[config.mk]
export PLATFORM = asap7
export DESIGN_NAME = ctrl_sequence_recorder
export DESIGN_NICKNAME = d
export VERILOG_FILES = /design/src/rtl/ctrl_sequence_recorder.sv
export SDC_FILE = /design/constraint.sdc
export NUM_CORES = 1
export LEC_CHECK = 0
export BUFFER_PORTS_ARGS = -buffer_cell BUFx4_ASAP7_75t_R
export CAP_MARGIN = 5
export CORE_MARGIN = 0.5
export CORE_UTILIZATION = 60
export CORNER = BC
export CTS_CLUSTER_DIAMETER = 40
export DETAILED_ROUTE_END_ITERATION = 7
export GPL_ROUTABILITY_DRIVEN = 0
export PLACE_DENSITY_LB_ADDON = 0.12
export SLEW_MARGIN = 20
export SYNTH_ARGS = -nofsm -noshare
export SYNTH_HDL_FRONTEND = slang
export SYNTH_SLANG_ARGS = --single-unit
export TNS_END_PERCENT = 100
[constraint.sdc]
# times in ps, capacitances in fF
create_clock -name clk -period 415 [get_ports clk]
set_input_delay 83 -clock clk [delete_from_list [all_inputs] [get_ports clk]]
set_output_delay 83 -clock clk [all_outputs]
set_load 0.5 [all_outputs]
[src/rtl/ctrl_sequence_recorder.sv]
`default_nettype none
// ============================================================================
// Module   : ctrl_sequence_recorder
// Brief    : Run-length records a 3-bit control stream into sequence memory.
// Revision : 1.0
// ============================================================================
module ctrl_sequence_recorder #(
    parameter int DUR_W  = 13,
    parameter int ADDR_W = 5
) (
    input  logic              clk,
    input  logic              rst,
    input  logic              rec_en,
    input  logic [2:0]        ctrl_in,
    input  logic [3:0]        dig1,
    input  logic [3:0]        dig2,
    input  logic [3:0]        dig3,
    input  logic [3:0]        dig4,
    output logic [ADDR_W-1:0] mem_addr,
    output logic [15:0]       mem_din,
    output logic              mem_we,
    output logic [ADDR_W-1:0] entry_count,
    output logic              busy,
    output logic              full,
    output logic              done
);

    localparam logic [2:0] C_S_IDLE     = 3'd0;
    localparam logic [2:0] C_S_HEADER   = 3'd1;
    localparam logic [2:0] C_S_RUN      = 3'd2;
    localparam logic [2:0] C_S_TERM     = 3'd3;
    localparam logic [2:0] C_S_DONE     = 3'd4;
    localparam logic [2:0] C_S_WAIT_LOW = 3'd5;

    localparam logic [ADDR_W-1:0] C_LAST_ADDR   = '1;
    localparam logic [ADDR_W-1:0] C_FIRST_ENTRY = {{(ADDR_W-1){1'b0}}, 1'b1};
    localparam logic [DUR_W-1:0]  C_DUR_MAX     = '1;
    localparam logic [DUR_W-1:0]  C_DUR_ONE     = {{(DUR_W-1){1'b0}}, 1'b1};

    logic [2:0]        state_q,       state_d;
    logic [ADDR_W-1:0] wr_ptr_q,      wr_ptr_d;
    logic [2:0]        cur_ctrl_q,    cur_ctrl_d;
    logic [DUR_W-1:0]  dur_q,         dur_d;
    logic [ADDR_W-1:0] mem_addr_q,    mem_addr_d;
    logic [15:0]       mem_din_q,     mem_din_d;
    logic              mem_we_q,      mem_we_d;
    logic [ADDR_W-1:0] entry_count_q, entry_count_d;
    logic              busy_q,        busy_d;
    logic              full_q,        full_d;
    logic              done_q,        done_d;

    // Every output is registered, so busy/full/done line up with the write
    // that the same edge presents on the memory port.
    always_comb begin
        state_d       = state_q;
        wr_ptr_d      = wr_ptr_q;
        cur_ctrl_d    = cur_ctrl_q;
        dur_d         = dur_q;
        mem_addr_d    = mem_addr_q;
        mem_din_d     = mem_din_q;
        mem_we_d      = 1'b0;
        entry_count_d = entry_count_q;
        busy_d        = 1'b0;
        full_d        = full_q;
        done_d        = 1'b0;

        case (state_q)
            C_S_IDLE: begin
                if (rec_en) begin
                    state_d = C_S_HEADER;
                end
            end
            C_S_HEADER: begin
                busy_d        = 1'b1;
                mem_we_d      = 1'b1;
                mem_addr_d    = '0;
                mem_din_d     = {dig1, dig2, dig3, dig4};
                entry_count_d = '0;
                full_d        = 1'b0;
                wr_ptr_d      = C_FIRST_ENTRY;
                cur_ctrl_d    = ctrl_in;
                dur_d         = C_DUR_ONE;
                state_d       = C_S_RUN;
            end
            C_S_RUN: begin
                busy_d = 1'b1;
                if (!rec_en || (ctrl_in != cur_ctrl_q)) begin
                    mem_we_d      = 1'b1;
                    mem_addr_d    = wr_ptr_q;
                    mem_din_d     = {dur_q, cur_ctrl_q};
                    wr_ptr_d      = wr_ptr_q + 1'b1;
                    entry_count_d = entry_count_q + 1'b1;
                    cur_ctrl_d    = ctrl_in;
                    dur_d         = C_DUR_ONE;
                    // Filling the last slot closes the sequence with no terminator.
                    if (wr_ptr_q == C_LAST_ADDR) begin
                        full_d  = 1'b1;
                        state_d = C_S_DONE;
                    end else if (!rec_en) begin
                        state_d = C_S_TERM;
                    end
                end else if (dur_q != C_DUR_MAX) begin
                    dur_d = dur_q + 1'b1;
                end
            end
            C_S_TERM: begin
                busy_d     = 1'b1;
                mem_we_d   = 1'b1;
                mem_addr_d = wr_ptr_q;
                mem_din_d  = '0;
                state_d    = C_S_DONE;
            end
            C_S_DONE: begin
                done_d  = 1'b1;
                state_d = rec_en ? C_S_WAIT_LOW : C_S_IDLE;
            end
            C_S_WAIT_LOW: begin
                if (!rec_en) begin
                    state_d = C_S_IDLE;
                end
            end
            default: begin
                state_d = C_S_IDLE;
            end
        endcase
    end

    always_ff @(posedge clk) begin
        if (!rst) begin
            state_q       <= C_S_IDLE;
            wr_ptr_q      <= '0;
            cur_ctrl_q    <= '0;
            dur_q         <= '0;
            mem_addr_q    <= '0;
            mem_din_q     <= '0;
            mem_we_q      <= 1'b0;
            entry_count_q <= '0;
            busy_q        <= 1'b0;
            full_q        <= 1'b0;
            done_q        <= 1'b0;
        end else begin
            state_q       <= state_d;
            wr_ptr_q      <= wr_ptr_d;
            cur_ctrl_q    <= cur_ctrl_d;
            dur_q         <= dur_d;
            mem_addr_q    <= mem_addr_d;
            mem_din_q     <= mem_din_d;
            mem_we_q      <= mem_we_d;
            entry_count_q <= entry_count_d;
            busy_q        <= busy_d;
            full_q        <= full_d;
            done_q        <= done_d;
        end
    end

    assign mem_addr    = mem_addr_q;
    assign mem_din     = mem_din_q;
    assign mem_we      = mem_we_q;
    assign entry_count = entry_count_q;
    assign busy        = busy_q;
    assign full        = full_q;
    assign done        = done_q;

endmodule
`default_nettype wire

After elaboration in Yosys (flattened, before gate mapping)
Index checks and enable logic that the tools add are counted. Widths: inputs -> output; s select.

Bits in registers: 54.

$add $sub $neg: 3. Equality and inequality tests: 14. Mux-type cells: 27. Reductions and logical operators: 12.

Operators with widths (count): $pmux 16 s3 (1); $mux 13 (2); $pmux 13 s2 (1); $mux 3 (7); $pmux 5 s2 (2); $pmux 3 s6 (1); $mux 16 (1); $mux 5 (3); $pmux 5 s3 (1); $add 13x1->13 const B (1); $ne 13x13->1 const B (1); $add 5x1->5 const B (2); $ne 2x2->1 const B (4); $eq 3x2->1 const B (2); $eq 3x3->1 const B (2); $ne 3x3->1 const B (2); $pmux 3 s2 (1); $reduce_and 2->1 (3); $eq 5x5->1 const B (1); $mux 1 (5); $pmux 1 s2 (2); $reduce_and 4->1 (1); $eq 3x1->1 const B (1); $logic_not 3->1 (1); 8 further kinds (8).

Depth between registers and ports, before layout
Gate-level depths: netlist of run 1.

Depth in word-level cells: 4. Depth in mapped cells: 7.

Worst setup path before layout of run 1
Ideal clock, no wire load.

Path type: input -> register. Start point: in ctrl_in[2]. End point: reg dur_q[10]. Library setup time: 15.0 ps. Arrival time: 227.6 ps. Path slack: 172.4 ps. Cell stages on the path: 7. Buffers on the path: 2. Path through: XOR2x2 AND4x1 BUFx2 AO21x1 BUFx2 OA211x2 OA21x2.

Cells in the longest elaborated chain, start to end: 4.

Ends and longest elaborated chain: start: declaration (RTL line 14) `input logic [2:0] ctrl_in,`; $ne 3x3->1 (*) (RTL line 87) `if (!rec_en || (ctrl_in != cur_ctrl_q)) begin`; $logic_or 1x1->1 (*) (RTL line 87); $mux 13 / $ne 3x3->1 (equally long branches); $pmux 13 s2 / $reduce_and 2->1 (equally long branches); end signal: assignment (RTL line 145) `dur_q <= dur_d;`; end: declaration (RTL line 43) `logic [DUR_W-1:0] dur_q, dur_d;`.

Mark *: on every way between the ends. The rest lies on a longest branch, timed or not. A chain may end at the register's enable or synchronous reset.

Worst setup path after layout of run 1
Start point: reg state_q[2]. End point: reg dur_q[9].

Cells in the longest elaborated chain, start to end: 3.

Ends and longest elaborated chain: start: declaration (RTL line 40) `logic [2:0] state_q, state_d;`; start signal: assignment (RTL line 142) `state_q <= state_d;`; $eq 3x2->1 / $eq 3x1->1 (equally long branches) (RTL line 67) `case (state_q)`; $ne 3x3->1 (no source line) / $reduce_bool 2->1 (equally long branches); $reduce_and 2->1 (no source line).

Parallel ways exist; a longest one is shown, timed or not.

==> summary.md, run 1 <==
| Metric | Value |
|---|---|
| Status | `finished clean` |
| Register bit total from synthesis | `54` |
| Syn avg cell area | `roughly 0.12 um2` |
| Peak VDD IR | `approximately 4700 uV` |
| Fin cells | `around 420` |
| Row cnt | `29` |
| Cells after DPL | `408` |
| R2R depth | `5` |
| Largest cells by area after synthesis | `DFFHQNx1, OA211x2, INVx1` |
| Fin nets | `roughly 380` |
| Sequential fraction of the synthesis area | `0.403` |
| Min-delay src | `full` |
| ANT nets after route | `0` |
| Post-CTS setup buffers | `0` |
| Vias per inst | `7.17` |
| GRT M3 Usage | `0.197` |
| CP startpoint kind | `flip-flop` |
| Post-synth top area cell | `DFFHQNx1` |
| PortBufs | `between 50 and 60` |
| Final Setup Violations | `0` |
| Hold Crit Class | `reg -> reg` |
| Setup tns final | `0 ps` |
| Via count | `between 2,000 and 3,000` |
| Post-route cell area | `approximately 45 um2` |
| Routed wire length | `just over 700 um` |
| Leak | `approximately 29 nW` |
| Core Region | `about 63 um2` |
| M2 usage | `0.283` |
| Setup CP Type | `reg -> reg` |
| RSZ-0062 raised after global routing | `no` |
| Post-CTS Resized | `0` |
| Clk buf depth | `2` |
| Clock-pin slew of the registers on the worst-case setup and hold paths | `roughly 35 ps` |
| Grt M4 use | `0.0249` |
| First-pass GRT wire length | `1130 um` |
| Post-Syn Area | `39.0 um2` |
| Number of max-cap violations | `0` |
| DRC | `0` |
| Clk_skew | `between 5 and 6 ps` |
| Number of detailed-route iterations in the first pass | `4` |
| DR WL/cell | `between 1.5 and 2 um` |
| Share of layout cells above drive strength 1 | `0.388` |
| DP Area | `roughly 45 um2` |
| Clock H-tree levels | `2` |
| Worst Hold Path EP | `full` |
| Critical Path End Type | `flip-flop` |
| Yosys warnings | `1` |
| Number of I/O pins | `52` |
| Slew @ Worst Pin | `104 ps` |
| WP data arrival | `300 ps` |
| Total track usage | `0.109` |
| Vias in the first global route | `between 2,000 and 3,000` |
| Clock Latency Late Sink | `~43 ps` |
| Pwr dens | `18,200 nW/um2` |
| # clock sinks | `between 50 and 60` |
| Unique masters post-synth | `27` |
| Post-synthesis cell count | `roughly 320` |
| Worst path required time | `around 450 ps` |
| RR Endpoint | `dur_q[9]` |
| Final hold violations | `0` |
| Minimum clock period | `267 ps` |
| # hold bufs at CTS | `0` |
| ANT cells | `0` |
| Busiest grt layer | `M2` |
| Initial Util | `0.624` |
| Max frequency | `about 3800 MHz` |
| Worst Hold Depth | `2` |
| Slew margin rel. | `0.676` |
| R2R Path Start | `state_q[2]` |
| Detailed Route Iter0 Violations | `just over 80` |
| Die X | `just over 9 um` |
| Largest net degree at the start of global routing | `40` |
| Final HPWL DP | `533 um` |
| Clk root buf | `BUFx2` |
| Max Slew Vio Count | `0` |
| DIE AREA | `82.2 um2` |
| Post-synthesis net count | `337` |
| Layout Utilization | `0.725` |
| Total CTS buffers | `5` |
| Share of the synthesized area in the top cell type | `0.403` |
| Die Y | `between 9 and 10 um` |
| Crit-path max FO | `24` |
| Layout area overhead | `16.2%` |
| Hold Worst Slack | `between 40 and 50 ps` |
| Flop-to-flop setup slack | `148 ps` |
| CTS tree | `done` |
| Tcrit/Tclk final | `0.642` |
| Global route overflow | `0` |
synth_stat cells, drive strengths merged:
master / count
OR5: 4
NOR2: 4
NAND3: 1
AO32: 3
OA31: 1
NAND2: 12
OAI21: 5
INV: 64
AO21: 13
BUF: 16
AOI21: 3
OA211: 32
OA21: 14
OR4: 3
DFFHQN: 54
AND4: 4
XNOR2: 4
OR3: 16
OR2: 5
AND3: 19
XOR2: 4
AND2: 18
AO221: 16
worst max path at each step:
stage	start	end	slack, ps
global placement	ctrl_in[2]	dur_q[9]	128
global route	state_q[2]	mem_din[13]	141
detailed placement	ctrl_in[2]	dur_q[9]	127
floorplan	ctrl_in[2]	dur_q[10]	172
finish	state_q[2]	dur_q[9]	148
CTS	state_q[2]	dur_q[9]	149
final cells by class:
| type | count | area, um2 |
|---|---|---|
| clock inverter | 2 | 0.146 |
| fill | 321 | 17.2 |
| tap | 58 | 1.69 |
| clock buffer | 6 | 0.481 |
| timing repair buffer | 51 | 5.21 |
| multi-input combinational | 181 | 19.3 |
| sequential | 54 | 15.7 |
| inverter | 64 | 2.80 |
layer usage:
layer	up-vias	share of wire	wire length, um
M5	0	0.030	21
M1	1168	-	-
M3	210	0.46	325
M7	-	0	0
M6	0	0	0
M4	32	0.12	85
M2	1574	0.39	274
registers in the layout (all words and copies together), names as in the netlist:
signal and flops:
full 1, state_q 3, mem_we 1, dur_q 13
busy 1, cur_ctrl_q 3, done 1, mem_addr 5
mem_din 16, wr_ptr_q 5, entry_count 5
through the flow:
stage | setup WS, ps | total power [mW]
4_1_cts | 149 | 0.824
5_1_grt | 141 | 0.850
2_1_floorplan | 172 | 0.654
3_5_place_dp | 127 | 0.743
6_report | 148 | 0.824
3_3_place_gp | 128 | 0.739
cell usage in the layout (no fill, tap or decap), types with 3 or more instances in the layout:
cell type and instances:
AND2x2 18, AND3x1 19, AND4x1 3, AO21x1 13
AO221x1 16, AO32x1 3, AOI21x1 3, BUFx2 5
BUFx4 51, DFFHQNx1 54, INVx1 64, NAND2x1 12
NOR2x1 4, OA211x2 32, OA21x2 14, OAI21x1 5
OR2x2 4, OR3x1 15, OR4x1 3, OR5x1 4
XNOR2x2 4, XOR2x2 4
kinds of logic after synthesis:
| group | share of synthesized area |
|---|---|
| compound gates | 0.260 |
| xor+xnor | 0.0329 |
| buf+inv | 0.102 |
| simple gates | 0.202 |
| flops | 0.403 |
where the power goes:
part / switching [mW] / internal [mW]
Clock: 0.0642 / 0.0253
Combinational: 0.198 / 0.210
Sequential: 0.0350 / 0.291
worst max-delay path, stage by stage, from the launching register on:
cell and delay [ps]:
DFFHQNx1 76, AND2x2 31, AND2x2 38, AO21x1 49, AND2x2 34, AND4x1 24
Note: power is estimated with default switching activity, not from simulation.
==> inputs of run 2 (changes only) <==
--- a/config.mk
+++ b/config.mk
@@ -8,7 +8,7 @@
 export BUFFER_PORTS_ARGS = -buffer_cell BUFx4_ASAP7_75t_R
 export CAP_MARGIN = 5
 export CORE_MARGIN = 0.5
-export CORE_UTILIZATION = 60
+export CORE_UTILIZATION = 51
 export CORNER = BC
 export CTS_CLUSTER_DIAMETER = 40
 export DETAILED_ROUTE_END_ITERATION = 7
==> constraint.sdc (replaced) <==
# times in ps, capacitances in fF
create_clock -name clk -period 210 [get_ports clk]
set_input_delay 42 -clock clk [delete_from_list [all_inputs] [get_ports clk]]
set_output_delay 42 -clock clk [all_outputs]
set_load 0.5 [all_outputs]
==> summary.md, run 2 (synthesis results as in run 1) <==
| Metric | Value |
|---|---|
| Leak | `32.0 nW (+12%)` |
| Crit-path max cell delay | `48 ps (-28 ps)` |
| DIE AREA | `95.0 um2 (+16%)` |
| Initial Util | `0.520 (-0.104)` |
| Clock Latency Late Sink | `44 ps (about the same)` |
| Fin nets | `399 (+5.3%)` |
| Tcrit/Tclk final | `0.969 (+0.327)` |
| Peak VDD IR | `10,300 uV (+120%)` |
| Internal power | `1.19 mW (+130%)` |
| PortBufs | `51 (unchanged)` |
| Clk buf depth | `2 (unchanged)` |
| ANT nets after route | `0 (unchanged)` |
| Global route overflow | `0 (unchanged)` |
| Row cnt | `32 (+10%)` |
| Status | `finished clean` |
| Share of layout cells above drive strength 1 | `0.423 (+0.0350)` |
| Final HPWL DP | `556 um (+4.4%)` |
| CTS tree | `done` |
| Vias in the first global route | `2,690 (+5.9%)` |
| DRC | `0 (unchanged)` |
| Core Region | `75.1 um2 (+20%)` |
| Layout Utilization | `0.640 (-0.0854)` |
| Clock H-tree levels | `2 (unchanged)` |
| ANT cells | `0 (unchanged)` |
| Crit-path max FO | `8 (-67%)` |
| Number of I/O pins | `52 (unchanged)` |
| Switching share of power | `0.338 (-0.0227)` |
| Setup CP Type | `reg -> reg` |
| Top delay family on crit path | `simple AND/OR/NAND/NOR gates` |
| First-pass GRT wire length | `1190 um (+5.2%)` |
| Pwr dens | `37,400 nW/um2 (+110%)` |
| Clock-pin slew of the registers on the worst-case setup and hold paths | `39 ps (+3 ps)` |
| Hold Crit Class | `in -> reg` |
| Commonest non-fill, non-tap cell in the layout | `INVx1` |
| Detailed Route Iter0 Violations | `101 (+25%)` |
| # clock sinks | `54 (unchanged)` |
| Most frequent cells in the layout | `INVx1, DFFHQNx1, BUFx4` |
| Minimum clock period | `204 ps (-63.1 ps)` |
| Slew @ Worst Pin | `73.4 ps (-30.2 ps)` |
| Max frequency | `4910 MHz (+31%)` |
| CP startpoint kind | `flip-flop` |
| Clk root buf | `BUFx2` |
| # hold bufs at CTS | `0 (unchanged)` |
| RSZ-0062 raised after global routing | `no` |
| CP bufs+invs | `0 (unchanged)` |
| Total CTS buffers | `5 (unchanged)` |
| Via count | `2,943 (-1.4%)` |
| CP cell instances | `OR5x1 > OR5x2 > OA31x2 > AO21x1 > OA211x2` |
| Number of detailed-route iterations in the first pass | `4 (unchanged)` |
| Layout area overhead | `23.1%` |
| Routed wire length | `728 um (+3.1%)` |
| Largest net degree at the start of global routing | `40 (unchanged)` |
| Clock power share | `0.148 (+0.039)` |
| Number of max-cap violations | `0 (unchanged)` |
| Gate power share | `0.507 (+0.012)` |
| Total track usage | `0.0953 (-0.0137)` |
| Sequential Power Share | `0.346 (-0.050)` |
| Clk_skew | `4.88 ps (-0.392 ps)` |
| Max reg flops | `16 (unchanged)` |
| DR WL/cell | `1.65 um (-2.9%)` |
| Die Y | `9.75 um (+7.5%)` |
| Vias per inst | `6.66 (-7.2%)` |
| Slowest CP cell | `OR5x2` |
| Final Setup Violations | `0 (unchanged)` |
| Final hold violations | `0 (unchanged)` |
| Critical Path End Type | `flip-flop` |
| Worst path required time | `252 ps (-195 ps)` |
| WP data arrival | `246 ps (-54 ps)` |
| Max Slew Vio Count | `0 (unchanged)` |
| Setup tns final | `0 ps (unchanged)` |
| Slew margin rel. | `0.771 (+0.0945)` |
| Die X | `9.75 um (+7.5%)` |
| Switching pwr | `609 uW (+100%)` |
## run 2: power groups by stage
stage	Clock (mW)	Combinational, mW	Sequential [mW]
after detailed placement	0	0.912	0.639
final	0.266	0.912	0.622
after global placement	0	0.907	0.638
after global routing	0.277	0.955	0.628
after floorplan	0	0.651	0.641
after CTS	0.268	0.914	0.622
## run 2: final cells by class
cell class              count  area, um2
fillers                   411       27.0
multi-input cells         181       19.3
flip-flops and latches     54       15.7
repair buffers             71       7.19
inverters                  64       2.80
well taps                  64       1.87
clock buffers               7       1.04
clock inverters             1      0.102
## run 2: worst reg2reg max path, stage by stage (launching register included)
cell and delay (ps):
DFFHQNx1 46, OR5x1 37, OR5x2 48, OA31x2 29, AO21x1 18, OA211x2 25
## run 2: metal layers
| metal | GRT usage | vias to the layer above | wire (um) |
|---|---|---|---|
| M7 | 0 | - | 0 |
| M6 | 0 | 0 | 0 |
| M5 | 0.0242 | 0 | 20 |
| M4 | 0.0249 | 33 | 65 |
| M3 | 0.171 | 175 | 321 |
| M2 | 0.246 | 1527 | 321 |
| M1 | - | 1208 | - |
## run 2: per-stage QoR
step	cells	total power, mW	setup slack, ps	instance area (um2)	hold WS [ps]
2_1_floorplan	315	1.29	-2.50	39.0	45.1
3_3_place_gp	433	1.55	-0.813	46.8	45.9
3_5_place_dp	433	1.55	-3.09	46.8	46.3
4_1_cts	441	1.81	2.08	48.0	22.6
5_1_grt	442	1.86	2.47	48.1	20.4
6_report	442	1.80	6.49	48.1	22.7
## run 2: path summary, 6_finish.rpt
check	start	to	slack [ps]	cells past startpoint
worst min-delay path	ctrl_in[0]	cur_ctrl_q[0]	23	2
worst min register to register	full	full	48	2
worst max register to register	dur_q[8]	dur_q[3]	6	5
worst max-delay path	dur_q[8]	dur_q[3]	6	5
## run 2: what timing repair did
| action | CTS | global route |
|---|---|---|
| pin swaps | 2 | 0 |
| setup buffers | 0 | 1 |
| endpoints found under the setup margin | 5 | 8 |
| endpoints found under the hold margin | 0 | 0 |
| resized for setup | 0 | 1 |
==> inputs of run 3 (changes only) <==
--- a/config.mk
+++ b/config.mk
@@ -13,7 +13,7 @@
 export CTS_CLUSTER_DIAMETER = 40
 export DETAILED_ROUTE_END_ITERATION = 7
 export GPL_ROUTABILITY_DRIVEN = 0
-export PLACE_DENSITY_LB_ADDON = 0.12
+export PLACE_DENSITY_LB_ADDON = 0.08
 export SLEW_MARGIN = 20
 export SYNTH_ARGS = -nofsm -noshare
 export SYNTH_HDL_FRONTEND = slang
==> summary.md, run 3 (synthesis results as in run 1) <==
| Metric | Value |
|---|---|
| Status | `finished clean` |
| Clock H-tree levels | `2 (unchanged)` |
| Wl on M2 | `323 um (+0.62%)` |
| CP bufs+invs | `0 (unchanged)` |
| ANT nets after route | `0 (unchanged)` |
| # hold bufs at CTS | `0 (unchanged)` |
| RSZ-0062 raised after global routing | `no` |
| Clk root buf | `BUFx2` |
| R2R depth | `5 (unchanged)` |
| Max reg flops | `16 (unchanged)` |
| Crit-path max cell delay | `48 ps (about the same)` |
| Total CTS buffers | `5 (unchanged)` |
| Leak | `31.8 nW (-0.47%)` |
| Fillers | `435 (+5.8%)` |
| Fin cells | `443 (+0.23%)` |
| Slowest CP cell | `OR5x1` |
| Number of detailed-route iterations in the first pass | `3 (-1)` |
| Layout area overhead | `22.7%` |
| Slew margin rel. | `0.778 (+0.00771)` |
| CP startpoint kind | `flip-flop` |
| Peak VDD IR | `10,000 uV (-3.0%)` |
| R2R Path Start | `dur_q[8]` |
| Top delay family on crit path | `simple AND/OR/NAND/NOR gates` |
| PortBufs | `51 (unchanged)` |
| Max Slew Vio Count | `0 (unchanged)` |
| Setup CP Type | `reg -> reg` |
| Fin nets | `400 (+0.25%)` |
| Worst path required time | `251 ps (about the same)` |
| Setup tns final | `0 ps (unchanged)` |
| Pwr dens | `36,700 nW/um2 (-2.1%)` |
| FF+latch area | `15.7 um2 (unchanged)` |
| Via count | `2,954 (+0.37%)` |
| Clock-pin slew of the registers on the worst-case setup and hold paths | `37 ps (-2 ps)` |
| Final hold violations | `0 (unchanged)` |
| Area of the multi-input gates | `19.3 um2 (about the same)` |
| DR WL M4 | `63 um (-3.1%)` |
| Number of max-cap violations | `0 (unchanged)` |
| Clk buf depth | `2 (unchanged)` |
| Die Y | `9.75 um (unchanged)` |
| Final HPWL DP | `547 um (-1.7%)` |
| # clock sinks | `54 (unchanged)` |
| First-pass GRT wire length | `1160 um (-2.5%)` |
| Min-delay src | `ctrl_in[2]` |
| ANT cells | `0 (unchanged)` |
| Worst Hold Path EP | `cur_ctrl_q[2]` |
| Share of layout cells above drive strength 1 | `0.422 (-0.00112)` |
| Largest net degree at the start of global routing | `40 (unchanged)` |
| Minimum clock period | `206 ps (+2.44 ps)` |
| Clk_skew | `5.78 ps (+0.900 ps)` |
| Tcrit/Tclk final | `0.981 (+0.0116)` |
| WL M3 | `310 um (-3.4%)` |
| Number of I/O pins | `52 (unchanged)` |
| Slew @ Worst Pin | `70.9 ps (-2.47 ps)` |
| RR Endpoint | `dur_q[2]` |
| Die X | `9.75 um (unchanged)` |
| Cells after DPL | `434 (+0.23%)` |
| Hold Crit Class | `in -> reg` |
| Most frequent cells in the layout | `INVx1, DFFHQNx1, BUFx4` |
| Crit-path max FO | `8 (unchanged)` |
| Row cnt | `32 (unchanged)` |
| Total track usage | `0.0927 (-0.00253)` |
| DRC | `0 (unchanged)` |
| CTS tree | `done` |
| Detailed Route Iter0 Violations | `79 (-22%)` |
| Final Setup Violations | `0 (unchanged)` |
| Vias in the first global route | `2,641 (-1.8%)` |
| Critical Path End Type | `flip-flop` |
| Core Region | `75.1 um2 (unchanged)` |
| Routed wire length | `715 um (-1.8%)` |
| CP cell instances | `OR5x1 > OR5x1 > OA31x2 > AO21x1 > OA211x2` |
| Clock Latency Late Sink | `44 ps (about the same)` |
| DR WL/cell | `1.61 um (-2.0%)` |
| WP data arrival | `247 ps (about the same)` |
| Cell mode on critical path | `OR5x1` |
| Vias per inst | `6.67 (+0.15%)` |
| Commonest non-fill, non-tap cell in the layout | `INVx1` |
| Initial Util | `0.520 (unchanged)` |
| Flop-to-flop setup slack | `4 ps (-2 ps)` |
| Max frequency | `4860 MHz (-1.2%)` |
| Worst Hold Depth | `2 (unchanged)` |
| Global route overflow | `0 (unchanged)` |
| DIE AREA | `95.0 um2 (unchanged)` |
[run 3: cell count changes in the layout (fill, tap and decap cells not counted), sizes merged]
cell,change
BUF,+1
[run 3: metrics by stage]
step | instance area (um2) | hold WS, ps | power (mW) | util | setup WS [ps]
2_1_floorplan | 39.0 | 45.1 | 1.29 | - | -2.50
3_3_place_gp | 46.9 | 46.0 | 1.55 | 0.625 | -0.762
3_5_place_dp | 46.9 | 46.7 | 1.55 | 0.625 | -2.65
4_1_cts | 47.8 | 23.7 | 1.76 | 0.637 | 0.601
5_1_grt | 47.9 | 21.5 | 1.82 | 0.638 | 0.891
6_report | 47.9 | 23.7 | 1.76 | 0.638 | 4.06
[run 3: how the worst max path moves through the flow]
stage / from / to / slack, ps / cells past startpoint
after CTS: dur_q[3] / dur_q[8] / 0.6 / 5
after global placement: dur_q[4] / dur_q[8] / -0.8 / 5
final: dur_q[8] / dur_q[2] / 4 / 5
after detailed placement: dur_q[3] / dur_q[8] / -3 / 5
after floorplan: dur_q[0] / dur_q[2] / -3 / 6
after global routing: dur_q[8] / dur_q[6] / 0.9 / 5
[run 3: power by group]
part	leakage, nW	switching [mW]	internal [mW]
combinational	22.3	0.429	0.481
sequential	8.81	0.0457	0.576
clock	0.723	0.124	0.101
[run 3: what timing repair did]
action                     4_1_cts  5_1_grt
gates resized for setup          0        0
setup endpoints to repair        0        6
setup buffers                    0        1
[run 3: final cells by class]
| class | instances | area share |
|---|---|---|
| flip-flops and latches | 54 | 0.329 |
| repair buffers | 72 | 0.152 |
| clock buffers | 7 | 0.0173 |
| inverters | 64 | 0.0584 |
| well taps | 64 | 0.0390 |
| multi-input cells | 181 | 0.403 |
| clock inverters | 1 | 0.00152 |
[run 3: per-layer routing]
layer,up-vias,part of all wire,global-route usage
M2,1555,0.45,0.249
M6,0,0,0
M7,-,0,0
M3,156,0.43,0.157
M5,0,0.025,0.0246
M4,33,0.088,0.0262
M1,1210,-,-
